[src/rtl/seq_arb_pkg.sv]
// Shared types and defaults for the time-multiplexed "1101" detector arbiter.
package seq_arb_pkg;

  typedef enum logic [1:0] {
    S0 = 2'd0,  // idle
    S1 = 2'd1,  // seen "1"
    S2 = 2'd2,  // seen "11"
    S3 = 2'd3   // seen "110"
  } det_state_t;

  localparam int DEF_NCH   = 4;
  localparam int DEF_CNT_W = 16;

endpackage

[src/rtl/seq_det_step.sv]
// One step of the "1101" Mealy detector: next context and hit for a single bit.
// Define SEQ_ARB_NONOVERLAP_EN to restart from idle after a hit (non-overlapping).
module seq_det_step
  import seq_arb_pkg::*;
(
  input  det_state_t state_i,
  input  logic       x_i,
  output det_state_t state_o,
  output logic       hit_o
);

  always_comb begin
    state_o = S0;
    hit_o   = 1'b0;
    case (state_i)
      S0: state_o = x_i ? S1 : S0;
      S1: state_o = x_i ? S2 : S0;
      S2: state_o = x_i ? S2 : S3;
      S3: begin
        hit_o = x_i;
`ifdef SEQ_ARB_NONOVERLAP_EN
        state_o = S0;
`else
        // The trailing "1" of a hit doubles as the leading "1" of the next match.
        state_o = x_i ? S1 : S0;
`endif
      end
      default: state_o = S0;
    endcase
  end

endmodule

[src/rtl/seq_det_arbiter.sv]
// Round-robin arbiter sharing one "1101" detector step across NCH serial channels.
// Optional build macro: SEQ_ARB_NONOVERLAP_EN (non-overlapping detection).
module seq_det_arbiter
  import seq_arb_pkg::*;
#(
  parameter int NCH   = DEF_NCH,
  parameter int CH_W  = $clog2(NCH),
  parameter int CNT_W = DEF_CNT_W
) (
  input  logic             clk,
  input  logic             rst_n,
  input  logic [NCH-1:0]   req,
  input  logic [NCH-1:0]   bit_in,
  input  logic [NCH-1:0]   clr,
  output logic [NCH-1:0]   gnt,
  output logic             det_valid,
  output logic [CH_W-1:0]  det_ch,
  output logic [CNT_W-1:0] hit_cnt
);

  // Handshake: a source holds req[i] with bit_in[i] until it sees gnt[i]; the bit is
  // consumed on the rising edge where req[i] & gnt[i]. clr[i] withholds the grant
  // for that cycle, so a pending request simply waits.

  det_state_t       ctx_q [NCH];
  det_state_t       ctx_d [NCH];
  logic [CH_W-1:0]  ptr_q, ptr_d;
  logic             det_valid_q, det_valid_d;
  logic [CH_W-1:0]  det_ch_q, det_ch_d;
  logic [CNT_W-1:0] hit_cnt_q, hit_cnt_d;

  logic [NCH-1:0]   eligible;
  logic [NCH-1:0]   gnt_c;
  logic             gnt_any;
  logic [CH_W-1:0]  gnt_idx;
  logic             hi_any, lo_any;
  logic [CH_W-1:0]  hi_idx, lo_idx;

  det_state_t       step_state;
  det_state_t       step_next;
  logic             step_hit;

  assign eligible = req & ~clr;

  // Lowest eligible index at or above ptr wins; otherwise wrap to the lowest overall.
  always_comb begin
    hi_any = 1'b0;
    lo_any = 1'b0;
    hi_idx = '0;
    lo_idx = '0;
    for (int i = NCH - 1; i >= 0; i--) begin
      if (eligible[i]) begin
        lo_any = 1'b1;
        lo_idx = CH_W'(i);
        if (i >= int'(ptr_q)) begin
          hi_any = 1'b1;
          hi_idx = CH_W'(i);
        end
      end
    end
    gnt_any = lo_any;
    gnt_idx = hi_any ? hi_idx : lo_idx;
  end

  assign step_state = ctx_q[gnt_idx];

  seq_det_step u_step (
    .state_i (step_state),
    .x_i     (bit_in[gnt_idx]),
    .state_o (step_next),
    .hit_o   (step_hit)
  );

  // Next-state logic for the context array, pointer and detection registers.
  always_comb begin
    for (int i = 0; i < NCH; i++) begin
      ctx_d[i] = clr[i] ? S0 : ctx_q[i];
    end
    if (gnt_any) begin
      ctx_d[gnt_idx] = step_next;
    end

    ptr_d = ptr_q;
    if (gnt_any) begin
      ptr_d = (gnt_idx == CH_W'(NCH - 1)) ? '0 : gnt_idx + CH_W'(1);
    end

    det_valid_d = gnt_any & step_hit;
    det_ch_d    = det_valid_d ? gnt_idx : det_ch_q;
    hit_cnt_d   = hit_cnt_q + CNT_W'(det_valid_d);
  end

  always_ff @(posedge clk or negedge rst_n) begin
    if (!rst_n) begin
      for (int i = 0; i < NCH; i++) begin
        ctx_q[i] <= S0;
      end
      ptr_q       <= '0;
      det_valid_q <= 1'b0;
      det_ch_q    <= '0;
      hit_cnt_q   <= '0;
    end else begin
      for (int i = 0; i < NCH; i++) begin
        ctx_q[i] <= ctx_d[i];
      end
      ptr_q       <= ptr_d;
      det_valid_q <= det_valid_d;
      det_ch_q    <= det_ch_d;
      hit_cnt_q   <= hit_cnt_d;
    end
  end

  // Output logic; the grant is masked by reset so nothing is consumed while held.
  always_comb begin
    gnt_c = '0;
    if (gnt_any) begin
      gnt_c[gnt_idx] = 1'b1;
    end
    gnt       = rst_n ? gnt_c : '0;
    det_valid = det_valid_q;
    det_ch    = det_ch_q;
    hit_cnt   = hit_cnt_q;
  end

endmodule

[config.mk]
export PLATFORM = ihp-sg13g2
export DESIGN_NAME = seq_det_arbiter
export DESIGN_NICKNAME = d
export VERILOG_FILES = /design/src/rtl/seq_arb_pkg.sv /design/src/rtl/seq_det_step.sv /design/src/rtl/seq_det_arbiter.sv
export SDC_FILE = /design/constraint.sdc
export NUM_CORES = 1
export LEC_CHECK = 0
export ABC_AREA = 1
export BUFFER_PORTS_ARGS = -buffer_cell sg13g2_buf_2
export CORE_ASPECT_RATIO = 1.2
export CORE_UTILIZATION = 54
export DETAILED_ROUTE_END_ITERATION = 7
export GPL_ROUTABILITY_DRIVEN = 0
export PLACE_DENSITY = 0.84
export SLEW_MARGIN = 10
export SYNTH_ARGS = -nofsm -noshare
export SYNTH_HDL_FRONTEND = slang
export SYNTH_SLANG_ARGS = --single-unit
[constraint.sdc]
create_clock -name clk -period 3.2 [get_ports clk]
set_clock_uncertainty 0.2 [all_clocks]
set_input_delay 0.64 -clock clk [delete_from_list [all_inputs] [get_ports clk]]
set_output_delay 0.64 -clock clk [all_outputs]
set_load 0.005 [all_outputs]
Yosys cells after proc, flatten, opt, wreduce, memory -nomap -nowiden
Cells that the tools add are included.
- register bits after elaboration: 29
- input bits: 14
- output and inout port bits: 23
- word-level logic and storage cells: 73
- add/subtract/negate cells: 2
- $lt $le $gt $ge: 7
- equality and inequality tests: 4
- muxes and demuxes: 44
- bitwise logic cells: 4
- reduce and logical (&&, ||, !) cells: 4
- operator list (kind ; number):
    $mux W2 ; 20
    $add A16 B1 Y16 ; 1
    $mux W1 ; 15
    $bwmux W8 ; 1
    $mux W4 ; 2
    $mux W8 ; 1
    $eq A2 B2 Y1 const B ; 3
    $pmux W2 S3 ; 1
    $and A4 B4 Y4 ; 1
    $bmux W2 S2 ; 1
    $demux W2 S2 ; 1
    $ge A1 B2 Y1 const A ; 2
    $not A4 Y4 ; 1
    $ge A3 B3 Y1 const B ; 1
    $lt A2 B3 Y1 const B ; 1
    $lt A3 B1 Y1 const B ; 1
    $not A2 Y3 ; 1
    $add A2 B1 Y2 const B ; 1
    $bmux W1 S2 ; 1
    $demux W1 S2 ; 1
    $eq A2 B1 Y1 const B ; 1
    $ge A2 B1 Y1 const B ; 1
    $ge A2 B2 Y1 const A ; 1
    $logic_and A1 B1 Y1 ; 2
    3 further kinds ; 3

Depth between registers and ports, before layout
Gate-level depths: netlist of the first run.
- depth after elaboration: 19
- depth in mapped cells: 20
- depth with buffers taken out: 20

Modules after synthesis
Synthesis of the first run repeated with hierarchy kept, for this count alone.
- cell total of the unflattened synthesis: 165
- area, all modules: 2583.5 sq um
- modules (own cells, without submodules) (module ; instances ; cells each ; area an instance (sq um) ; sequential area each (sq um)):
    seq_det_arbiter ; 1 ; 155 ; 2494.6 ; 1420.7
    seq_det_step ; 1 ; 10 ; 88.9 ; 0.0

Worst setup path before layout of the first run
OpenSTA, ideal clock, no wires.
- path type: input-to-reg
- start point: in req[2]
- end point: reg hit_cnt_q[14] (netlist: hit_cnt[14])
- library setup time: 0.118 ns
- arrival time: 2.582 ns
- data required time: 2.882 ns
- slack: 0.300 ns
- stages: 18
- path buffers: 1
- path through: nor2b_2 -> nor2_2 -> nor2_2 -> nand3_1 -> buf_4 -> inv_4 -> nand2_2 -> o21ai_1 -> nor2_2 -> nor2_2 -> nand3_1 -> nor3_2 -> nand4_1 -> nor3_2 -> nand4_1 -> nor3_2 -> nand3_1 -> nor2b_1
- word-level cells in the longest chain between the ends: 15
- elaborated cells between the ends (all ways): 28
- classes of those cells: 1 x add/sub; 1 x eq/ne; 23 x mux; 3 x bitwise
- RTL lines (item ; RTL line ; source):
    from (decl) ; seq_det_arbiter.sv:12 ; input logic [NCH-1:0] req,
    $and A4 B4 Y4 * ; seq_det_arbiter.sv:43 ; assign eligible = req & ~clr;
    $mux W2 / $mux W1 (equally long branches) ; seq_det_arbiter.sv:52 ; if (eligible[i]) begin
    $mux W2 / $mux W1 (equally long branches) ; seq_det_arbiter.sv:55 ; if (i >= int'(ptr_q)) begin
    $mux W2 / $mux W1 (equally long branches) ; seq_det_arbiter.sv:52 ;
    $mux W2 / $mux W1 (equally long branches) ; seq_det_arbiter.sv:55 ;
    $mux W2 / $mux W1 (equally long branches) ; seq_det_arbiter.sv:52 ;
    $mux W2 ; seq_det_arbiter.sv:62 ; gnt_idx = hi_any ? hi_idx : lo_idx;
    $not A2 Y3 (not written as such) ; seq_det_arbiter.sv:65 ; assign step_state = ctx_q[gnt_idx];
    $bmux W2 S2 ; seq_det_arbiter.sv:65 ;
    $mux W2 (not written as such) (2 in series) ; seq_det_arbiter.sv:65 ;
    $eq A2 B2 Y1 ; seq_det_step.sv:15 ; case (state_i)
    $mux W1 ; seq_det_step.sv:15 ;
    $and A1 B1 Y1 * ; seq_det_arbiter.sv:88 ; det_valid_d = gnt_any & step_hit;
    $add A16 B1 Y16 * ; seq_det_arbiter.sv:90 ; hit_cnt_d = hit_cnt_q + CNT_W'(det_valid_d);
    via hit_cnt_d[14] ; seq_det_arbiter.sv:30 ; logic [CNT_W-1:0] hit_cnt_q, hit_cnt_d;
    to (signal assigned) ; seq_det_arbiter.sv:109 ; hit_cnt_q <= hit_cnt_d;
    to (decl) ; seq_det_arbiter.sv:30 ;
Mark *: on every way through the listed nets, which the timed path passes. The rest lies on a longest branch. The select of a mux whose other input is x is not followed.
A chain may end at the register's enable or synchronous reset.

Worst setup path after layout of the first run
- start point: in clr[0]
- end point: reg hit_cnt_q[14] (netlist: hit_cnt[14])
- word-level cells in the longest chain between the ends: 12
- elaborated cells between the ends (all ways): 17
- classes of those cells: 1 x add/sub; 1 x eq/ne; 11 x mux; 4 x bitwise
- RTL lines (item ; RTL line ; source):
    from (decl) ; seq_det_arbiter.sv:14 ; input logic [NCH-1:0] clr,
    $not A4 Y4 * ; seq_det_arbiter.sv:43 ;
    $and A4 B4 Y4 * ; seq_det_arbiter.sv:43 ;
    $mux W2 / $mux W1 (equally long branches) ; seq_det_arbiter.sv:52 ;
    $mux W2 ; seq_det_arbiter.sv:62 ;
    $not A2 Y3 (not written as such) ; seq_det_arbiter.sv:65 ;
    $bmux W2 S2 ; seq_det_arbiter.sv:65 ;
    $mux W2 (not written as such) (2 in series) ; seq_det_arbiter.sv:65 ;
    $eq A2 B2 Y1 ; seq_det_step.sv:15 ;
    $mux W1 ; seq_det_step.sv:15 ;
    $and A1 B1 Y1 * ; seq_det_arbiter.sv:88 ;
    $add A16 B1 Y16 * ; seq_det_arbiter.sv:90 ;
    via hit_cnt_d[14] ; seq_det_arbiter.sv:30 ;
Marks and branches as above.

==> flow_metrics.env, run 1 <==
export IMPL_track_usage_pct=6.70
export IMPL_wl_metal4_um=178
export IMPL_leakagePower_uw=0.118
export IMPL_drv_fanout=0
export IMPL_grt_antenna_before_repair=0
export IMPL_hold_buffers=0
export IMPL_path_clk_slew_ns=0.04
export IMPL_grt_max_degree=9
export IMPL_grt_pass1_vias=1284
export IMPL_grt_pass1_wl_um=7870
export IMPL_crit_fanout=5
export IMPL_dieArea_sq_mm=0.0111
export IMPL_crit_required_ns=3.10
export IMPL_nWellTaps=0
export IMPL_area_growth_pct=19.1
export IMPL_n_antenna_cell=0
export IMPL_syn_avg_cell_area_sq_um=15.9
export IMPL_rows=20
export IMPL_final_cells=222
export IMPL_cts_max_path_buffers=2
export IMPL_io_pins=37
export IMPL_synth_seq_cells=29
export IMPL_critPathLaunchType="input port"
export IMPL_final_cell_mix="buf_2, dfrbpq_1, nand2_1, inv_1, nand3_1"
export IMPL_rsz0062_at_grt="no"
export IMPL_clk_root_buffer_cell="buf_4"
export IMPL_tightest_slew_ns=0.246
export IMPL_fin_crit_sh_pct=92.6
export IMPL_cts_sinks=29
export IMPL_seq_area_frac_synth_pct=53.1
export IMPL_arrival_ns=2.86
export IMPL_coreArea_sq_mm=0.00483
export IMPL_hold_ws_ns=0.0967
export IMPL_post_cts_resized=0
export IMPL_p_per_area_mw_per_mm2=268
export IMPL_synth_cell_types=21
export IMPL_fmax_mhz=338
export IMPL_port_buffers=36
export IMPL_syn_inst=168
export IMPL_status="completed"
export IMPL_layout_commonest_cell="buf_2"
export IMPL_report_final_slew_viol_count=0
export IMPL_drive_above_1_share_pct=29.3
export IMPL_fin_nets=235
export IMPL_finalHoldViolations=0
export IMPL_postCtsSetupBuffers=0
export IMPL_final_area_sq_mm=0.00318
export IMPL_drt_iter0_drc=70
export IMPL_ys_warn_count=1
export IMPL_drc_errors=0
export IMPL_slew_headroom_pct=90.2
export IMPL_htreeDepth=3
export IMPL_utilization_pct=66.0
export IMPL_cts_buffers=9
export IMPL_critPathCaptureType="flip-flop"
export IMPL_reg2reg_slack_ns=0.51
export IMPL_setup_viol=0
export IMPL_metal2_length_um=2780
export IMPL_ir_drop_mv=1.62
export IMPL_routed_via_density=5.78
export IMPL_grt_ovfl_total=0
export IMPL_placedCellCount=210
export IMPL_finalSetupTns_ns=0
export IMPL_dp_hpwl_um=3890
export IMPL_postRouteAntennaNets=0
export IMPL_cts_tree="built"
export IMPL_dpl_cell_area_sq_mm=0.00304
export IMPL_dr_pass1_iters=4
export IMPL_num_vias=1284
export IMPL_fin_crit_ns=2.96
export IMPL_clk_latency_ns=0.22
export IMPL_drv_cap=0
export IMPL_start_util_pct=55.4
export IMPL_dr_wl_metal3_um=1880
export IMPL_chipHeight_um=112
export IMPL_crit_type="input port to flip-flop"
export IMPL_wl_um=4840
export IMPL_syn_nets=182
export IMPL_hp_class="flip-flop to flip-flop"
export IMPL_routedWlPerCell_um=21.8
export IMPL_netlist_area_sq_mm=0.00267
export IMPL_die_w_um=99.2
cell usage after synthesis, drive strengths merged:
| library cell | count | share of area, % |
|---|---|---|
| inv | 23 | 5.1 |
| nand2 | 29 | 8.5 |
| buf | 1 | 0.54 |
| xor2 | 5 | 2.7 |
| o21ai | 13 | 4.4 |
| nand3 | 19 | 6.4 |
| dfrbpq | 29 | 53 |
| nand2b | 1 | 0.34 |
| nor2b | 8 | 3.0 |
| mux2 | 1 | 0.68 |
| nor2 | 17 | 5.4 |
| and2 | 1 | 0.34 |
| a21oi | 7 | 2.4 |
| nand4 | 6 | 2.4 |
| xnor2 | 5 | 2.7 |
| nor3 | 3 | 1.8 |
critical path, stage by stage:
cell and delay, ns:
buf_2 0.06, inv_2 0.05, nand3_1 0.21, nand3_1 0.19
buf_1 0.16, nand3_1 0.10, nand2_1 0.05, nor2_1 0.08
nor2_2 0.08, nand3_1 0.15, nor3_2 0.17, nand4_1 0.17
nor3_2 0.12, nand4_1 0.22, nor3_2 0.20, nand3_1 0.13
nor2b_1 0.10
report_power, final:
part,switching [uW],internal [uW]
Sequential,14.4,533
Combinational,72.4,42.4
Clock,85.8,105
Total,173,680
final timing paths:
check,start,end,cells past startpoint
worst max register to register,ptr_q[1],hit_cnt[14],16
worst min-delay path,det_ch[1],det_ch[1],2
worst min register to register,det_ch[1],det_ch[1],2
max in group asynchronous,rst_n,hit_cnt[3],4
min in group asynchronous,rst_n,ctx_q[2],2
worst max-delay path,clr[0],hit_cnt[14],17
final cells by class:
cell class	instances	area, sq um
clock buffer	9	131
clock inverter	3	16.3
fill	253	1640
inverter	23	136
multi-input combinational	115	1100
sequential	29	1420
timing repair buffer	43	377
through the flow:
step,worst slack (ns),total power (uW)
2_1_floorplan,0.300,623
4_1_cts,0.286,858
3_3_place_gp,0.165,660
6_report,0.238,853
3_5_place_dp,0.0580,667
5_1_grt,0.0313,893
layer usage:
layer,part of all wire (%),track usage (%),up-vias
Metal2,57,18.6,572
Metal1,-,-,676
Metal4,3.7,0.308,0
Metal5,0,0,-
Metal3,39,9.06,36
state kept, by name, summed over array words and instances, names as in the netlist:
signal	flops
det_ch	2
hit_cnt	16
ctx_q	8
det_valid	1
ptr_q	2
kinds of logic (layout without fill, tap and decap cells):
group | Yosys count | count (layout) | synth area share [%]
compound gates | 20 | 20 | 6.78
xor+xnor | 10 | 10 | 5.43
buf+inv | 24 | 78 | 5.63
flops | 29 | 29 | 53.1
mux | 1 | 1 | 0.678
simple gates | 84 | 84 | 28.4
Power figures use the tool's default switching activity.
==> inputs of run 2 (changes only) <==
--- a/config.mk
+++ b/config.mk
@@ -7,7 +7,6 @@
 export LEC_CHECK = 0
 export ABC_AREA = 1
 export BUFFER_PORTS_ARGS = -buffer_cell sg13g2_buf_2
-export CORE_ASPECT_RATIO = 1.2
 export CORE_UTILIZATION = 54
 export DETAILED_ROUTE_END_ITERATION = 7
 export GPL_ROUTABILITY_DRIVEN = 0
==> run 2 against run 1 <==
- sequential cell count is the same
- die area shrank 0.18%
- critical path depth grew 3
- via count grew 0.70%
- fmax shrank 3.7%
- critical endpoint is now hit_cnt[15]
- largest cell class unchanged
==> flow_metrics.env, run 2 (synthesis gave the netlist of run 1 again) <==
export IMPL_status="completed"
export IMPL_die_w_um=105
export IMPL_cts_tree="built"
export IMPL_r2r_start="ptr_q[1]"
export IMPL_power_uw=850
export IMPL_report_final_slew_viol_count=0
export IMPL_fillers=240
export IMPL_dieArea_sq_mm=0.0111
export IMPL_port_buffers=36
export IMPL_drv_fanout=0
export IMPL_tightest_slew_ns=0.226
export IMPL_clk_root_buffer_cell="buf_4"
export IMPL_p_comb_share_pct=13.5
export IMPL_fmax_mhz=325
export IMPL_switching_share_pct=19.8
export IMPL_routed_via_density=5.55
export IMPL_crit_type="input port to flip-flop"
export IMPL_wl_um=5070
export IMPL_p_int_uw=682
export IMPL_slew_headroom_pct=91.0
export IMPL_rows=18
export IMPL_pwr_share_seq_pct=64.4
export IMPL_grt_ovfl_total=0
export IMPL_io_pins=37
export IMPL_final_area_sq_mm=0.00327
export IMPL_metal2_length_um=2970
export IMPL_reg2reg_to="hit_cnt[15]"
export IMPL_fin_crit_ns=3.07
export IMPL_area_growth_pct=22.1
export IMPL_hp_class="flip-flop to flip-flop"
export IMPL_drt_iter0_drc=88
export IMPL_largest_reg_flops=16
export IMPL_p_per_area_mw_per_mm2=260
export IMPL_ir_drop_mv=2.16
export IMPL_grt_antenna_before_repair=0
export IMPL_arrival_ns=2.97
export IMPL_cts_sinks=29
export IMPL_post_cts_resized=0
export IMPL_leakagePower_uw=0.110
export IMPL_drv_cap=0
export IMPL_r2r_cells=18
export IMPL_crit_required_ns=3.09
export IMPL_postCtsSetupBuffers=0
export IMPL_drc_errors=0
export IMPL_cts_buffers=9
export IMPL_critPathLaunchType="input port"
export IMPL_chipHeight_um=105
export IMPL_grt_max_degree=9
export IMPL_dp_hpwl_um=3940
export IMPL_crit_fanout=6
export IMPL_fin_nets=246
export IMPL_layout_commonest_cell="buf_2"
export IMPL_path_clk_slew_ns=0.03
export IMPL_critPathCaptureType="flip-flop"
export IMPL_drive_above_1_share_pct=28.3
export IMPL_cts_max_path_buffers=2
export IMPL_dr_wl_metal3_um=1950
export IMPL_switchingPower_uw=168
export IMPL_utilization_pct=68.5
export IMPL_clk_latency_ns=0.22
export IMPL_routedWlPerCell_um=21.7
export IMPL_setup_viol=0
export IMPL_n_antenna_cell=0
export IMPL_hold_buffers=0
export IMPL_start_util_pct=56.1
export IMPL_dpl_cell_area_sq_mm=0.00303
export IMPL_finalHoldViolations=0
export IMPL_postRouteAntennaNets=0
export IMPL_dr_pass1_iters=4
export IMPL_htreeDepth=3
export IMPL_num_vias=1293
export IMPL_final_cell_mix="buf_2, dfrbpq_1, nand2_1, inv_1, nand3_1"
export IMPL_reg2reg_slack_ns=0.42
export IMPL_wl_metal4_um=138
export IMPL_track_usage_pct=6.62
export IMPL_holdPathEnd="det_ch[1]"
export IMPL_grt_pass1_vias=1272
export IMPL_nWellTaps=0
export IMPL_min_delay_path_depth=2
export IMPL_grt_pass1_wl_um=7790
export IMPL_fin_crit_sh_pct=96.1
export IMPL_coreArea_sq_mm=0.00477
export IMPL_clockPowerShare_pct=22.1
export IMPL_hold_start="det_ch[1]"
## run 2: critical path, stage by stage
cell and delay [ns]:
buf_2 0.05, nor2b_2 0.11, nor2_2 0.05, nor2_2 0.07
nand3_1 0.22, inv_4 0.07, nand2_2 0.09, o21ai_1 0.13
nor2_2 0.07, nor2_2 0.06, nand3_1 0.13, nor3_2 0.16
nand4_1 0.19, nor3_2 0.20, nand4_1 0.15, buf_2 0.12
nor3_2 0.16, nand3_1 0.14, nand2_1 0.08, nand2_1 0.06
## run 2: how the worst max path moves through the flow
stage                     startpoint           to  cells past startpoint
after floorplan               req[2]  hit_cnt[14]                     18
after global placement        clr[0]  hit_cnt[15]                     18
after detailed placement      clr[0]  hit_cnt[15]                     18
after CTS                     clr[0]  hit_cnt[15]                     18
after global routing          req[2]  hit_cnt[15]                     20
final                         req[2]  hit_cnt[15]                     20
## run 2: power by group through the flow
stage,sequential (uW),clock (uW),combinational (uW)
after floorplan,548,0,74.2
after global placement,551,0,108
final,547,188,115
after detailed placement,552,0,113
after CTS,547,193,113
after global routing,550,207,131
## run 2: area by class of cell
cell class / instances / area (sq um) / area share, %
Inverter: 23 / 136 / 4.17
Timing Repair Buffer: 54 / 459 / 14.1
Clock buffer: 9 / 131 / 4.00
Sequential cell: 29 / 1420 / 43.5
Multi-Input combinational cell: 115 / 1100 / 33.8
Clock inverter: 3 / 16.3 / 0.500
## run 2: layer usage
layer	global-route usage [%]	share of wire [%]
Metal5	0	0
Metal4	0	2.7
Metal2	18.6	59
Metal3	9.11	39
## run 2: per-stage QoR
stage               worst slack, ns  instances  setup TNS [ns]  hold WS (ns)
finish                        0.125        233               0        0.0859
global route                -0.0544        233         -0.0789         0.105
CTS                          0.0987        221               0        0.0912
detailed placement           -0.124        209          -0.203        0.0801
global placement             0.0906        209               0        0.0756
floorplan                     0.300        168               0        0.0727
==> inputs of run 3 (changes only) <==
==> constraint.sdc (replaced) <==
create_clock -name clk -period 2.9 [get_ports clk]
set_clock_uncertainty 0.2 [all_clocks]
set_input_delay 0.29 -clock clk [delete_from_list [all_inputs] [get_ports clk]]
set_output_delay 0.29 -clock clk [all_outputs]
set_load 0.005 [all_outputs]
==> run 3 against run 2 <==
- hold slack better by 0.0075 ns
- non-clock buffer count down 2
- global-route usage about the same
- critical path type unchanged
==> flow_metrics.env, run 3 (synthesis gave the netlist of run 1 again) <==
export IMPL_status="completed"
export IMPL_start_util_pct=56.1
export IMPL_leakagePower_uw=0.112
export IMPL_largest_reg_flops=16
export IMPL_hp_class="flip-flop to flip-flop"
export IMPL_htreeDepth=3
export IMPL_fin_nets=244
export IMPL_finalHoldViolations=0
export IMPL_crit_fanout=6
export IMPL_routed_via_density=5.63
export IMPL_cpMostUsedCell="nor2_2"
export IMPL_chipHeight_um=105
export IMPL_io_pins=37
export IMPL_crit_required_ns=2.79
export IMPL_report_final_slew_viol_count=0
export IMPL_drv_fanout=0
export IMPL_hold_ws_ns=0.0933
export IMPL_grt_pass1_vias=1321
export IMPL_cts_sinks=29
export IMPL_p_per_area_mw_per_mm2=290
export IMPL_area_growth_pct=21.6
export IMPL_die_w_um=105
export IMPL_drc_errors=0
export IMPL_final_cell_mix="buf_2, dfrbpq_1, nand2_1, inv_1, nand3_1"
export IMPL_critPathCaptureType="flip-flop"
export IMPL_setup_viol=0
export IMPL_nWellTaps=0
export IMPL_dr_pass1_iters=4
export IMPL_fin_crit_sh_pct=90.4
export IMPL_fin_crit_ns=2.62
export IMPL_critPathLaunchType="input port"
export IMPL_grt_max_degree=9
export IMPL_drv_cap=0
export IMPL_port_buffers=36
export IMPL_grt_pass1_wl_um=7880
export IMPL_tightest_slew_ns=0.219
export IMPL_track_usage_pct=6.66
export IMPL_grt_ovfl_total=0
export IMPL_num_vias=1301
export IMPL_cts_buffers=9
export IMPL_clk_root_buffer_cell="buf_4"
export IMPL_clk_latency_ns=0.21
export IMPL_dpl_cell_area_sq_mm=0.00303
export IMPL_utilization_pct=68.2
export IMPL_coreArea_sq_mm=0.00477
export IMPL_post_cts_resized=0
export IMPL_crit_type="input port to flip-flop"
export IMPL_dp_hpwl_um=3870
export IMPL_postRouteAntennaNets=0
export IMPL_cpPeakStageDelay_ns=0.20
export IMPL_routedWlPerCell_um=21.1
export IMPL_path_clk_slew_ns=0.03
export IMPL_drive_above_1_share_pct=28.6
export IMPL_area_sequential_sq_mm=0.00142
export IMPL_hold_buffers=0
export IMPL_cts_tree="built"
export IMPL_drt_iter0_drc=90
export IMPL_rows=18
export IMPL_dieArea_sq_mm=0.0111
export IMPL_layout_commonest_cell="buf_2"
export IMPL_final_area_sq_mm=0.00325
export IMPL_ir_drop_mv=3.39
export IMPL_wl_um=4880
export IMPL_critPathSlowestCell="nand4_1"
export IMPL_fillers=240
export IMPL_fmax_mhz=381
export IMPL_slew_headroom_pct=91.3
export IMPL_cts_max_path_buffers=2
export IMPL_multi_input_area_sq_mm=0.00110
export IMPL_n_antenna_cell=0
export IMPL_arrival_ns=2.52
export IMPL_grt_antenna_before_repair=0
export IMPL_crit_path_cell_trace="buf_2 > inv_2 > nor2_2 > nor2_2 > nor2_2 > nand3_1 > buf_2 > inv_4 > nand2_2 > o21ai_1 > nor2_2 > nor2_2 > nand3_1 > nor3_2 > nand4_1 > nor3_2 > nand4_1 > nor3_2 > nand3_1 > nand2_1 > nand2_1"
run 3: stage by stage:
| step | total power [uW] | setup TNS (ns) | setup slack [ns] | instances |
|---|---|---|---|---|
| global placement | 727 | 0 | 0.137 | 209 |
| global route | 987 | -0.000846 | -0.000846 | 231 |
| finish | 942 | 0 | 0.278 | 231 |
| CTS | 942 | 0 | 0.106 | 221 |
| detailed placement | 734 | -0.0428 | -0.0393 | 209 |
| floorplan | 687 | 0 | 0.350 | 168 |
run 3: area by class of cell:
class                      count  area share (%)
sequential                    29            43.7
multi-input combinational    115            33.9
timing repair buffer          52            13.7
inverter                      23            4.19
clock buffer                   9            4.02
clock inverter                 3           0.502
run 3: where the power goes:
part	total, uW	internal [uW]	switching [uW]
combinational	128	49.0	79.2
clock	210	116	93.5
sequential	604	588	16.1
total	942	753	189
run 3: repair_timing:
action,4_1_cts,5_1_grt
hold endpoints to repair,0,0
setup buffers,0,10
endpoints found under the setup margin,0,3
run 3: path summary, 6_finish.rpt:
kind | slack (ns) | depth (start not counted) | start | endpoint
min in group asynchronous | 0.29 | 2 | rst_n | hit_cnt[12]
max in group asynchronous | 1.70 | 4 | rst_n | ptr_q[0]
worst max register to register | 0.28 | 18 | ptr_q[1] | hit_cnt[15]
worst min register to register | 0.09 | 2 | det_ch[1] | det_ch[1]
worst max-delay path | 0.28 | 21 | req[3] | hit_cnt[15]
worst min-delay path | 0.09 | 2 | det_ch[1] | det_ch[1]
run 3: per-layer routing:
| layer | global-route usage, % | wire [um] | vias to the layer above |
|---|---|---|---|
| Metal1 | - | - | 689 |
| Metal2 | 18.4 | 2850 | 586 |
| Metal3 | 9.38 | 1910 | 26 |
| Metal4 | 0 | 118 | 0 |
| Metal5 | 0 | 0 | - |
run 3: worst max-delay path: cells and delay by family:
kind	cells	cell delay, ns
AO/OA/AOI/OAI	1	0.13
buffers and inverters	4	0.25
AND/OR/NAND/NOR	16	1.86
